## src/rtl/ram_banked_be_if.sv

```systemverilog
// Access bus of the banked byte-enable RAM: request/write side from the
// master, registered read data and status flags back from the RAM.
interface ram_banked_be_if #(
    parameter int LANE_W = 8,
    parameter int LANES  = 2,
    parameter int ADDR_W = 3
);
    logic                     en;
    logic                     rw;
    logic [LANES-1:0]         be;
    logic [ADDR_W-1:0]        addr;
    logic [LANE_W*LANES-1:0]  data_in;
    logic                     init;
    logic [LANE_W*LANES-1:0]  data_out;
    logic                     rd_valid;
    logic                     busy;
    logic                     err;

    modport master (
        output en, rw, be, addr, data_in, init,
        input  data_out, rd_valid, busy, err
    );

    modport slave (
        input  en, rw, be, addr, data_in, init,
        output data_out, rd_valid, busy, err
    );
endinterface

```

## src/rtl/ram_banked_be.sv

```systemverilog
// Single-port synchronous RAM of LANES x LANE_W lanes with per-lane write
// enables, registered read + valid strobe, zero-fill engine and
// out-of-range detection. Fill runs after reset and on init requests.
module ram_banked_be #(
    parameter int LANE_W = 8,
    parameter int LANES  = 2,
    parameter int ADDR_W = 3,
    parameter int DEPTH  = 4
) (
    input  logic              clk,
    input  logic              clr,
    ram_banked_be_if.slave    bus
);
    localparam int DATA_W = LANE_W * LANES;
    localparam int IDX_W  = (DEPTH > 1) ? $clog2(DEPTH) : 1;
    localparam logic [ADDR_W:0]   DEPTH_V = (ADDR_W + 1)'(DEPTH);
    localparam logic [ADDR_W-1:0] LAST    = ADDR_W'(DEPTH - 1);

    typedef enum logic {IDLE, FILL} state_t;

    state_t              state;
    logic [ADDR_W-1:0]   ptr;
    logic [DATA_W-1:0]   mem [DEPTH];

    logic                in_range;
    logic                acc_wr;
    logic [IDX_W-1:0]    addr_idx;
    logic [IDX_W-1:0]    ptr_idx;

    // Address decode and qualified write strobe for the array.
    always_comb begin
        in_range = ({1'b0, bus.addr} < DEPTH_V);
        addr_idx = bus.addr[IDX_W-1:0];
        ptr_idx  = ptr[IDX_W-1:0];
        acc_wr   = (state == IDLE) && !bus.init && bus.en && bus.rw && in_range;
    end

    // Array storage: zero-fill writes while filling, lane-masked writes otherwise.
    always_ff @(posedge clk) begin
        if (clr) begin
            if (state == FILL) begin
                mem[ptr_idx] <= '0;
            end else if (acc_wr) begin
                for (int unsigned k = 0; k < LANES; k++) begin
                    if (bus.be[k]) begin
                        mem[addr_idx][k*LANE_W +: LANE_W] <= bus.data_in[k*LANE_W +: LANE_W];
                    end
                end
            end
        end
    end

    // Control FSM with registered read data, strobes and busy flag.
    always_ff @(posedge clk) begin
        if (!clr) begin
            state        <= FILL;
            ptr          <= '0;
            bus.busy     <= 1'b1;
            bus.data_out <= '0;
            bus.rd_valid <= 1'b0;
            bus.err      <= 1'b0;
        end else begin
            case (state)
                FILL: begin
                    bus.rd_valid <= 1'b0;
                    bus.err      <= 1'b0;
                    if (ptr == LAST) begin
                        state    <= IDLE;
                        bus.busy <= 1'b0;
                    end else begin
                        ptr <= ptr + 1'b1;
                    end
                end
                default: begin
                    if (bus.init) begin
                        state        <= FILL;
                        ptr          <= '0;
                        bus.busy     <= 1'b1;
                        bus.rd_valid <= 1'b0;
                        bus.err      <= 1'b0;
                    end else if (bus.en) begin
                        bus.err      <= !in_range;
                        bus.rd_valid <= !bus.rw;
                        if (!bus.rw) begin
                            bus.data_out <= in_range ? mem[addr_idx] : '0;
                        end
                    end else begin
                        bus.rd_valid <= 1'b0;
                        bus.err      <= 1'b0;
                    end
                end
            endcase
        end
    end
endmodule
```

## src/flat_wrapper.sv

```systemverilog
// flat-port wrapper written by rule: the top's interface ports become plain ports
module ram_banked_be_flat 
#(
    parameter int LANE_W = 8,
    parameter int LANES  = 2,
    parameter int ADDR_W = 3,
    parameter int DEPTH  = 4
)
  (clk, clr, bus_en, bus_rw, bus_be, bus_addr, bus_data_in, bus_init, bus_data_out, bus_rd_valid, bus_busy, bus_err);
  ram_banked_be_if #(.LANE_W(LANE_W), .LANES(LANES), .ADDR_W(ADDR_W)) bus_i ();
  input  logic clk;
  input  logic clr;
  input wire logic [$bits(bus_i.en)-1:0] bus_en;
  input wire logic [$bits(bus_i.rw)-1:0] bus_rw;
  input wire logic [$bits(bus_i.be)-1:0] bus_be;
  input wire logic [$bits(bus_i.addr)-1:0] bus_addr;
  input wire logic [$bits(bus_i.data_in)-1:0] bus_data_in;
  input wire logic [$bits(bus_i.init)-1:0] bus_init;
  output wire logic [$bits(bus_i.data_out)-1:0] bus_data_out;
  output wire logic [$bits(bus_i.rd_valid)-1:0] bus_rd_valid;
  output wire logic [$bits(bus_i.busy)-1:0] bus_busy;
  output wire logic [$bits(bus_i.err)-1:0] bus_err;
  assign bus_i.en = bus_en;
  assign bus_i.rw = bus_rw;
  assign bus_i.be = bus_be;
  assign bus_i.addr = bus_addr;
  assign bus_i.data_in = bus_data_in;
  assign bus_i.init = bus_init;
  assign bus_data_out = bus_i.data_out;
  assign bus_rd_valid = bus_i.rd_valid;
  assign bus_busy = bus_i.busy;
  assign bus_err = bus_i.err;
  ram_banked_be #(.LANE_W(LANE_W), .LANES(LANES), .ADDR_W(ADDR_W), .DEPTH(DEPTH)) u_core (.clk(clk), .clr(clr), .bus(bus_i));
endmodule
```

## config.mk

```make
export PLATFORM = asap7
export DESIGN_NAME = ram_banked_be_flat
export DESIGN_NICKNAME = d
export VERILOG_FILES = /design/src/rtl/ram_banked_be_if.sv /design/src/rtl/ram_banked_be.sv /design/src/flat_wrapper.sv
export SDC_FILE = /design/constraint.sdc
export NUM_CORES = 1
export LEC_CHECK = 0
export BUFFER_PORTS_ARGS = -buffer_cell BUFx3_ASAP7_75t_R
export CAP_MARGIN = 15
export CELL_PAD_IN_SITES_DETAIL_PLACEMENT = 0
export CELL_PAD_IN_SITES_GLOBAL_PLACEMENT = 1
export CORE_UTILIZATION = 42
export CORNER = BC
export DETAILED_ROUTE_END_ITERATION = 10
export PLACE_DENSITY = 0.88
export SLEW_MARGIN = 20
export SYNTH_ARGS = -nofsm -noshare
export SYNTH_HDL_FRONTEND = slang
export SYNTH_SLANG_ARGS = --single-unit
```

## constraint.sdc

```tcl
# times in ps, capacitances in fF
create_clock -name clk -period 150 [get_ports clk]
set_input_delay 30 -clock clk [delete_from_list [all_inputs] [get_ports clk]]
set_output_delay 30 -clock clk [all_outputs]
set_load 1 [all_outputs]
```

# --- After elaboration in Yosys (flattened, before gate mapping) ---
# Memories as Yosys holds them, arrays and structs flattened.
# Cells that the tools add are included.
# W data, S select, Z words.
totals:
  out_inout_bits: 19
  ram_bits: 64
  memories: 1
  reg_bits: 23
mem_list:
  columns: ["name", "words", "width", "read_ports", "rd_clocked_by_memory_dff", "wr", "line", "source"]
  rows:
  - ["u_core.mem", 4, 16, 1, 0, 1, "ram_banked_be.sv:23", "logic [DATA_W-1:0] mem [DEPTH];"]
op_classes:
  eq_ne: 3
  n_mux: 26
  add_sub_neg: 1
  reduce_logical: 13
  bitwise_logic: 5
  order_cmp: 1
ops:
  columns: ["op", "n"]
  rows:
  - ["$mux W16", 2]
  - ["$mux W1", 19]
  - ["$reduce_or A16 Y1", 1]
  - ["$mux W3", 3]
  - ["$not A1 Y1", 5]
  - ["$logic_and A1 B1 Y1", 4]
  - ["$mux W2", 2]
  - ["$ne A2 B2 Y1 const B", 2]
  - ["$reduce_and A2 Y1", 2]
  - ["$reduce_and A4 Y1", 1]
  - ["$reduce_or A4 Y1", 1]
  - ["$add A3 B1 Y3 const B", 1]
  - ["$eq A3 B2 Y1 const B", 1]
  - ["$logic_not A1 Y1", 3]
  - ["$lt A3 B3 Y1 const B", 1]
  - ["$reduce_bool A2 Y1", 1]

# --- Depth between registers and ports, before layout ---
# Gate-level depths: netlist (run 1).
logic_depth:
  ltp_word: 11
  mapped_depth: 6

# --- Least setup slack after synthesis (run 1) ---
# OpenSTA, ideal clock, no wires.
synth_path:
  kind: "reg2reg"
  startpoint: "reg u_core.ptr[1]"
  endpoint: "mem u_core.mem[1][15] in the netlist's numbering"
  path_slack_ps: -18.0
  arrival_ps: 159.9
  period_less_slack_ps: 168.0
  stages_incl_launch_ff: 6
  t_required_ps: 141.9
  path_cell_list: "DFFHQNx1 > INVx1 > OR4x1 > BUFx3 > OA211x2 > AO21x1"
synth_between:
  elab_chain_len: 1
synth_rtl:
  columns: ["item", "line", "source"]
  rows:
  - ["start, declared", "ram_banked_be.sv:22", "logic [ADDR_W-1:0] ptr;"]
  - ["start signal, assigned", "ram_banked_be.sv:71", "ptr <= ptr + 1'b1;"]
  - ["$mux W2 (no source line)", null, null]
  - ["end, declared", "ram_banked_be.sv:23", null]
# No other way between the ends.

# --- Worst setup path in the final report (run 1) ---
layout_path:
  startpoint: "reg u_core.state"
  endpoint: "mem u_core.mem[3][2] in the netlist's numbering"
layout_between:
  elab_chain_len: 11
layout_rtl:
  columns: ["item", "line", "source"]
  rows:
  - ["start, declared", "ram_banked_be.sv:21", "state_t state;"]
  - ["start signal, assigned", "ram_banked_be.sv:56", "state <= FILL;"]
  - ["start signal, assigned", "ram_banked_be.sv:68", "state <= IDLE;"]
  - ["start signal, assigned", "ram_banked_be.sv:76", "state <= FILL;"]
  - ["$not A1 Y1 (no source line)", null, null]
  - ["$logic_and A1 B1 Y1 (4 in a row)", "ram_banked_be.sv:35", "acc_wr = (state == IDLE) && !bus.init && bus.en && bus.rw && in_range;"]
  - ["$mux W1", "ram_banked_be.sv:43", "end else if (acc_wr) begin"]
  - ["$mux W1", "ram_banked_be.sv:41", "if (state == FILL) begin"]
  - ["$mux W1", "ram_banked_be.sv:40", "if (clr) begin"]
  - ["$mux W1 (implied by the code)", "ram_banked_be.sv:46", "mem[addr_idx][k*LANE_W +: LANE_W] <= bus.data_in[k*LANE_W +: LANE_W];"]
  - ["$reduce_or A16 Y1 (no source line)", null, null]
  - ["$mux W16 (no source line) or $mux W2 (tied branches)", null, null]
# Parallel ways exist; a longest one is shown, timed or not.

==> impl_metrics.py, run 1 <==
metrics = {
    "status": {
        "status": "complete, but fails checks",
        "violations": "negative setup slack",
    },
    "global_route": {
        "first_global_vias": 4462,
        "grt.total_usage_pct": 8.63,
        "grt_start_max_net_pins": 29,
        "overflow": 0,
        "grt_pass1_wl_mm": 2.18,
    },
    "route": {
        "wirelength_mm": 1.41,
        "drtPass1Iterations": 4,
        "ant_nets": 0,
        "via_per_inst": 7.08,
        "wl_per_cell_um": 2.05,
        "drt-initial-drc-count": 133,
        "route.vias.total": 4852,
        "drc_errors": 0,
    },
    "clocking": {
        "cts_tree": "done",
        "clk_latency_ps": 48,
        "cts.clk_slew.worst_paths_ps": 20,
        "cts-root-buf": "BUFx4",
        "htreeDepth": 3,
        "cts_inserted_buffers": 9,
        "clock_path_buffers": 2,
        "clock-sinks": 87,
    },
    "floorplanning": {
        "dieArea_um2": 202,
        "rows": 44,
        "fp.dieH_um": 14.2,
        "initial_core_util_pct": 43.4,
        "die_w_um": 14.2,
        "fp.coreArea_um2": 144,
        "io_pins": 45,
    },
    "logic_synthesis": {
        "ys_seq_area_share_pct": 40.5,
        "synth.top_cell.area_share_pct": 40.5,
        "syn_inst": 512,
        "synth_common_cells": "OA211x2, INVx1, DFFHQNx1",
        "ys_types": 23,
        "synth_comb_area_leader": "compound AO/OA/AOI/OAI gates",
        "syn_area_per_cell_um2": 0.122,
        "synthTopCellsByArea": "DFFHQNx1, OA211x2, AO21x1",
        "yosys.area_share.xor_xnor_pct": 0,
        "synth_compound_area_share_pct": 33.9,
        "yosys.area_share.simple_pct": 13.9,
        "yosys.area.top_type": "DFFHQNx1",
        "synthArstFlopShare_pct": 0,
        "synth_ff_type": "DFFHQNx1",
        "syn-num-nets": 538,
        "yosysMostFrequentCell": "OA211x2",
        "yosys_warnings": 1,
        "netlist_area_um2": 62.6,
        "ys_seq_elements": 87,
        "synth-adder-area-share_pct": 0,
    },
    "critical_path": {
        "end_kind": "register",
        "cp_max_fo": 7,
        "path_class": "register to register",
        "rrSetupSlack_ps": -19,
        "cp.arrival_ps": 215,
        "path_cells": "INVx2 -> OR4x2 -> BUFx6f -> BUFx6f -> OA211x2 -> AO21x1",
        "critPathMaxStageDelay_ps": 47,
        "crit_path_start_kind": "register",
        "crit_top_cell": "BUFx6f",
        "cp_slowest_cell": "DFFHQNx1",
        "required_ps": 196,
    },
    "cells_and_area": {
        "drive_gt1_share_pct": 47.7,
        "syn_to_final_growth_pct": 22.6,
        "diodes": 0,
        "num-nets-final": 619,
        "final_cells": 685,
    },
    "timing": {
        "setup_ws_ps": -18.6,
        "clock_skew_ps": 2.98,
        "setup_viol": 80,
        "slew_viol_final": 0,
        "fin_crit_sh_pct": 112,
        "fmax_mhz": 5930,
        "tightest_slew_ps": 52.7,
        "hold_viol_final": 0,
        "max_slew_margin_pct": 83.5,
        "fin_crit_ps": 169,
        "rsz0062_at_grt": "true",
    },
    "power_and_ir_drop": {
        "total_leakage_power_uw": 0.0578,
        "vdd_drop_max_v": 0.00904,
        "powerDensity_nw_per_um2": 22200,
        "finalPower_uw": 1700,
    },
    "place": {
        "pre_cts_ws_ps": -32.0,
        "place_hpwl_mm": 1.01,
        "io_buffers": 44,
        "gp_congestion": 0.568,
        "post-place-cells": 658,
    },
    "run": {
        "cap_violations": 0,
    },
    "hold_path": {
        "hold_class": "primary input to register",
    },
}
cell usage in the layout, fill, tap and decap left out, types with 2 or more instances in the layout:
cell | synthesis | routed
AND5x2 | 1 | 2
AND3x2 | 0 | 2
NAND2x1 | 34 | 33
OA211x2 | 96 | 96
NOR2x2 | 0 | 4
OR4x1 | 3 | 3
INVx1 | 93 | 92
OR4x2 | 6 | 6
AND3x1 | 20 | 5
OR3x1 | 2 | 2
AND3x4 | 0 | 13
AO21x1 | 67 | 67
OAI21x1 | 6 | 6
INVx2 | 1 | 2
OA21x2 | 34 | 34
BUFx4 | 0 | 9
NOR2x1 | 21 | 17
BUFx3 | 15 | 73
AND2x2 | 4 | 4
BUFx12 | 0 | 2
DFFHQNx1 | 87 | 86
BUFx2 | 11 | 5
BUFx6f | 5 | 27
critical path: cells and delay by family (launching register included):
kind	cells	cell delay, ps
flip-flops	1	47
buffers and inverters	3	43
AO/OA/AOI/OAI	2	38
AND/OR/NAND/NOR	1	35
routing by layer:
metal,routed length (µm),vias to the layer above,GRT usage (%)
M7,0,-,0
M4,154,29,2.63
M1,-,1919,-
M3,654,291,16.8
M5,28,0,2.26
M2,568,2613,20.3
M6,0,0,0
power breakdown:
part           switching [µW]  internal [µW]
combinational            99.0           85.7
clock                     295            342
sequential               4.63            876
total                     399           1300
what timing repair did:
item	4_1_cts	5_1_grt
resized for setup	16	4
pin swaps	9	5
gates cloned	2	1
endpoints found under the hold margin	3	1
setup buffers	4	2
hold buffers	2	1
endpoints found under the setup margin	72	80
path summary, 6_finish.rpt:
kind,startpoint,end,cells past startpoint
min reg2reg,u_core.bus.busy,u_core.bus.busy,1
max,u_core.state,u_core.mem[3][2],6
max reg2reg,u_core.state,u_core.mem[3][2],6
min,bus_data_in[7],u_core.mem[0][7],3
sequential cells by signal, summed over array words and instances, names as in the netlist:
name	count
u_core.ptr	3
u_core.bus.data_out	16
u_core.mem	64
u_core.bus.rd_valid	1
u_core.bus.busy	1
u_core.state	1
u_core.bus.err	1
final cells by class:
type | count | area, µm²
flip-flops and latches | 87 | 25.4
well taps | 88 | 2.57
clock inverters | 1 | 0.0729
fillers | 716 | 67.7
clock buffers | 14 | 1.97
repair buffers | 103 | 10.5
multi-input cells | 297 | 31.9
inverters | 95 | 4.23
through the flow:
step | util (%) | instance area [µm²] | hold slack (ps) | TNS, ps
floorplan | - | 64.7 | 29.5 | -780
global placement | 50.5 | 73.0 | 34.9 | -1750
detailed placement | 50.5 | 73.0 | 35.7 | -1872
CTS | 52.8 | 76.3 | 0.735 | -994
global route | 53.1 | 76.7 | 3.88 | -1460
finish | 53.1 | 76.7 | 5.40 | -1180
cell families after synthesis:
group | Yosys count
buffers and inverters | 128
flip-flops | 87
AO/OA/AOI/OAI | 203
AND/OR/NAND/NOR | 94
Power figures use the tool's default switching activity.
==> inputs of run 2 (changes only) <==
Settings changed: CELL_PAD_IN_SITES_DETAIL_PLACEMENT 0 to default, CELL_PAD_IN_SITES_GLOBAL_PLACEMENT 1 to default, CORE_UTILIZATION 42 to 45, GPL_TIMING_DRIVEN from default to 1, PLACE_DENSITY 0.88 to 0.78, SLEW_MARGIN 20 to default.
==> impl_metrics.py, run 2 (synthesized netlist as in run 1, its figures left out) <==
metrics = {
    "status": {
        "status": "complete, but fails checks",
        "violations": "negative setup slack",
    },
    "critical_path": {
        "cp_slowest_cell": "DFFHQNx1",
        "cp.arrival_ps": 208,
        "end_kind": "register",
        "crit_buf_inv": 2,
        "crit_path_start_kind": "register",
        "path_cells": "INVx2 -> OR4x2 -> BUFx6f -> OAI21x1 -> AO21x1",
        "cp_max_fo": 8,
        "critPathMaxStageDelay_ps": 47,
        "path_class": "register to register",
        "required_ps": 191,
        "cp_top_family": "flip-flops",
    },
    "global_route": {
        "grt.total_usage_pct": 8.99,
        "overflow": 0,
        "first_global_vias": 4458,
        "grt_start_max_net_pins": 27,
        "grt_pass1_wl_mm": 2.20,
    },
    "clocking": {
        "htreeDepth": 3,
        "cts_tree": "done",
        "cts_inserted_buffers": 9,
        "clock-sinks": 87,
        "cts-root-buf": "BUFx4",
        "clk_latency_ps": 48,
        "cts.clk_slew.worst_paths_ps": 19,
        "clock_path_buffers": 2,
    },
    "cells_and_area": {
        "fin_area_um2": 76.6,
        "final_cells": 680,
        "largest-register": "u_core.mem",
        "drive_gt1_share_pct": 47.6,
        "syn_to_final_growth_pct": 22.4,
        "reg_top3": "u_core.mem (64), u_core.bus.data_out (16), u_core.ptr (3)",
        "final_common_cell": "OA211x2",
        "diodes": 0,
        "layout_common_cells": "OA211x2, INVx1, DFFHQNx1",
        "num-nets-final": 615,
        "largest_register_ffs": 64,
    },
    "power_and_ir_drop": {
        "p_seq_share_pct": 52.3,
        "powerDensity_nw_per_um2": 22000,
        "vdd_drop_max_v": 0.00763,
        "clock_power_share_pct": 36.7,
        "p_int_uw": 1280,
        "total_leakage_power_uw": 0.0567,
        "swShare_pct": 23.8,
        "power_frac_comb_pct": 11.0,
        "switching_power_uw": 400,
    },
    "timing": {
        "slew_viol_final": 0,
        "rsz0062_at_grt": "true",
        "fmax_mhz": 6010,
        "hold_viol_final": 0,
        "whs_ps": 3.12,
        "fin_crit_ps": 166,
        "tightest_slew_ps": 54.6,
        "clock_skew_ps": 3.56,
        "fin_setup_tns_ps": -823,
        "setup_ws_ps": -16.4,
        "fin_crit_sh_pct": 111,
        "max_slew_margin_pct": 82.9,
        "setup_viol": 73,
    },
    "route": {
        "drc_errors": 0,
        "via_per_inst": 7.15,
        "wirelength_mm": 1.38,
        "drt-initial-drc-count": 147,
        "wl_per_cell_um": 2.02,
        "route.vias.total": 4862,
        "ant_nets": 0,
        "drtPass1Iterations": 4,
    },
    "run": {
        "cap_violations": 0,
    },
    "place": {
        "post-place-cells": 657,
        "place_hpwl_um": 999,
        "gp_congestion": 0.573,
        "place_area_um2": 73.0,
        "pre_cts_ws_ps": -27.1,
        "io_buffers": 44,
    },
    "floorplanning": {
        "fp.coreArea_um2": 136,
        "rows": 43,
        "fp.dieH_um": 13.8,
        "io_pins": 45,
        "initial_core_util_pct": 46.0,
        "die_w_um": 13.8,
        "dieArea_um2": 190,
    },
    "hold_path": {
        "hold_class": "primary input to register",
    },
}
-- run 2: changes by cell type in the layout (fill, tap and decap cells not counted), sizes merged --
cell and change:
BUF -4, OR4 +1
-- run 2: routing by layer --
metal	share of wire (%)	GRT usage (%)	wire [µm]	vias up
M1	-	-	-	1915
M3	47	17.0	642	354
M7	0	0	0	-
M4	13	2.51	172	36
M2	38	21.6	524	2557
M6	0	0	0	0
M5	2.5	2.96	35	0
-- run 2: stage by stage --
| step | util [%] | power (µW) |
|---|---|---|
| floorplan | - | 1030 |
| global placement | 53.7 | 1090 |
| detailed placement | 53.7 | 1090 |
| CTS | 56.0 | 1680 |
| global route | 56.3 | 1720 |
| finish | 56.3 | 1680 |
-- run 2: final cells by class --
type                       count  area [µm²]
clock buffer                  15        1.92
multi-input combinational    298        32.3
timing repair buffer          98        10.2
tap                           86        2.51
inverter                      95        4.23
fill                         662        59.4
sequential                    87        25.4
clock inverter                 1      0.0729
-- run 2: timing repair --
action / CTS / global route
pin swaps: 14 / 10
resized for setup: 17 / 1
hold endpoints to repair: 2 / 0
setup endpoints to repair: 66 / 80
hold buffers: 2 / 0
gates cloned: 1 / 0
setup buffers: 1 / 3
-- run 2: final timing paths --
check	slack (ps)	depth (start not counted)	from	to
worst min-delay path	3	3	clr	u_core.state
worst max-delay path	-16	5	u_core.state	u_core.mem[1][3]
worst max register to register	-16	5	u_core.state	u_core.mem[1][3]
worst min register to register	35	1	u_core.bus.busy	u_core.bus.busy
-- run 2: worst register-to-register path: stages, from the launching register on --
cell	delay (ps)
DFFHQNx1	47
INVx2	10
OR4x2	36
BUFx6f	19
OAI21x1	27
AO21x1	21
-- run 2: power groups by stage --
stage                     sequential (µW)  combinational (µW)  clock (µW)
final                                 881                 186         618
after detailed placement              916                 174           0
after global routing                  881                 192         646
after CTS                             882                 183         620
after floorplan                       915                 112           0
after global placement                916                 172           0
==> inputs of run 3 (changes only) <==
Settings changed: PLACE_DENSITY 0.78 to 0.77.
==> impl_metrics.py, run 3 (synthesized netlist as in run 1, its figures left out) <==
metrics = {
    "status": {
        "status": "complete, but fails checks",
        "violations": "negative setup slack",
    },
    "power_and_ir_drop": {
        "switching_power_uw": 392,
        "clock_power_share_pct": 31.7,
        "power_frac_comb_pct": 11.3,
        "p_int_uw": 1150,
        "finalPower_uw": 1540,
        "total_leakage_power_uw": 0.0556,
        "vdd_drop_max_v": 0.00734,
        "powerDensity_nw_per_um2": 20500,
        "swShare_pct": 25.4,
        "p_seq_share_pct": 57.1,
    },
    "cells_and_area": {
        "final_util_pct": 55.3,
        "drive_gt1_share_pct": 47.4,
        "reg_top3": "u_core.mem (64), u_core.bus.data_out (16), u_core.ptr (3)",
        "num-fill-cells": 701,
        "largest_register_ffs": 64,
        "diodes": 0,
        "final_common_cell": "OA211x2",
        "num-nets-final": 616,
        "largest-register": "u_core.mem",
        "layout_common_cells": "OA211x2, INVx1, DFFHQNx1",
        "fin_area_um2": 75.3,
        "syn_to_final_growth_pct": 20.3,
    },
    "critical_path": {
        "cp_slowest_cell": "DFFHQNx1",
        "crit_top_cell": "BUFx6f",
        "cp.arrival_ps": 217,
        "end_kind": "register",
        "cp_max_fo": 8,
        "critPathMaxStageDelay_ps": 47,
        "path_cells": "INVx2 -> OR4x1 -> BUFx6f -> BUFx6f -> OA211x2 -> AO21x1",
        "path_class": "register to register",
        "required_ps": 197,
        "crit_path_start_kind": "register",
    },
    "timing": {
        "fin_crit_ps": 169,
        "tightest_slew_ps": 65.4,
        "clock_skew_ps": 2.80,
        "rsz0062_at_grt": "true",
        "setup_viol": 77,
        "fin_setup_tns_ps": -1053,
        "hold_viol_final": 0,
        "slew_viol_final": 0,
        "max_slew_margin_pct": 79.6,
        "fin_crit_sh_pct": 113,
        "setup_ws_ps": -19.3,
        "fmax_mhz": 5910,
    },
    "route": {
        "wirelength_mm": 1.34,
        "drc_errors": 0,
        "ant_nets": 0,
        "route.vias.total": 4774,
        "drt-initial-drc-count": 133,
        "via_per_inst": 7.01,
        "wl_per_cell_um": 1.97,
        "drtPass1Iterations": 4,
    },
    "global_route": {
        "grt_start_max_net_pins": 20,
        "first_global_vias": 4465,
        "busiest_layer": "M2",
        "grt_use_m4_pct": 2.17,
        "grt_pass1_wl_mm": 2.13,
        "use_m3_pct": 16.9,
        "gr-usage-m2_pct": 20.1,
        "grt.total_usage_pct": 8.61,
        "overflow": 0,
    },
    "clocking": {
        "clk_latency_ps": 47,
        "cts.clk_slew.worst_paths_ps": 19,
        "clock_path_buffers": 2,
        "clock-sinks": 87,
        "htreeDepth": 3,
        "cts-root-buf": "BUFx4",
        "cts_tree": "done",
        "cts_inserted_buffers": 9,
    },
    "floorplanning": {
        "fp.dieH_um": 13.8,
        "io_pins": 45,
        "dieArea_um2": 190,
        "fp.coreArea_um2": 136,
        "rows": 43,
        "initial_core_util_pct": 46.0,
        "die_w_um": 13.8,
    },
    "place": {
        "gp_congestion": 0.563,
        "io_buffers": 44,
        "place_area_um2": 72.3,
        "place_hpwl_um": 997,
    },
    "hold_path": {
        "hold_class": "primary input to register",
    },
    "run": {
        "cap_violations": 0,
    },
}
## run 3: cell count changes in the layout (fill, tap and decap cells not counted)
cell,before,now
DFFHQNx2,2,0
INVx3,1,3
BUFx3,68,78
BUFx4f,1,2
BUFx2,5,4
BUFx12,1,0
AND3x2,0,4
BUFx6f,28,20
OR4x2,7,6
DFFHQNx1,85,87
BUFx24,1,0
AND3x4,16,12
## run 3: what timing repair did
item,in CTS,in global routing
setup buffers,4,4
gates resized for setup,9,6
hold endpoints to repair,1,0
pin swaps,4,3
endpoints found under the setup margin,77,80
hold buffers,1,0
## run 3: final timing paths
path / slack (ps) / cells after the start / to / from
min reg2reg: 36 / 1 / u_core.bus.busy / u_core.bus.busy
max: -19 / 6 / u_core.mem[3][13] / u_core.state
min: 6 / 3 / u_core.mem[0][5] / bus_data_in[5]
max reg2reg: -19 / 6 / u_core.mem[3][13] / u_core.state
## run 3: cell type report
| class | count | area (µm²) | share of cell area (%) |
|---|---|---|---|
| multi-input cells | 297 | 31.8 | 42.2 |
| clock buffers | 13 | 1.25 | 1.67 |
| flip-flops and latches | 87 | 25.4 | 33.7 |
| repair buffers | 100 | 9.93 | 13.2 |
| inverters | 95 | 4.23 | 5.62 |
| well taps | 86 | 2.51 | 3.33 |
| clock inverters | 3 | 0.219 | 0.290 |
## run 3: worst max-delay path: cells and delay by family, from the launching register on
family,cells,cell delay [ps]
flip-flops,1,47
buffers and inverters,3,46
AO/OA/AOI/OAI,2,38
AND/OR/NAND/NOR,1,34
## run 3: power by group through the flow
stage	combinational [µW]	sequential, µW	clock [µW]
after global placement	165	915	0
after CTS	173	882	490
after floorplan	112	915	0
after global routing	181	881	514
final	174	881	489
after detailed placement	168	915	0
## run 3: routing by layer
layer / routed length (µm) / vias to the layer above / share of wire (%)
M2: 521 / 2554 / 39
M1: - / 1914 / -
M3: 654 / 276 / 49
M7: 0 / - / 0
M4: 136 / 30 / 10
M5: 31 / 0 / 2.3
M6: 0 / 0 / 0
## run 3: through the flow
step,hold WS [ps],std cells,worst slack [ps]
2_1_floorplan,29.5,512,-18.0
5_1_grt,4.04,681,-21.5
3_5_place_dp,36.7,656,-25.6
3_3_place_gp,34.9,656,-23.2
6_report,5.73,681,-19.3
4_1_cts,4.19,677,-15.5
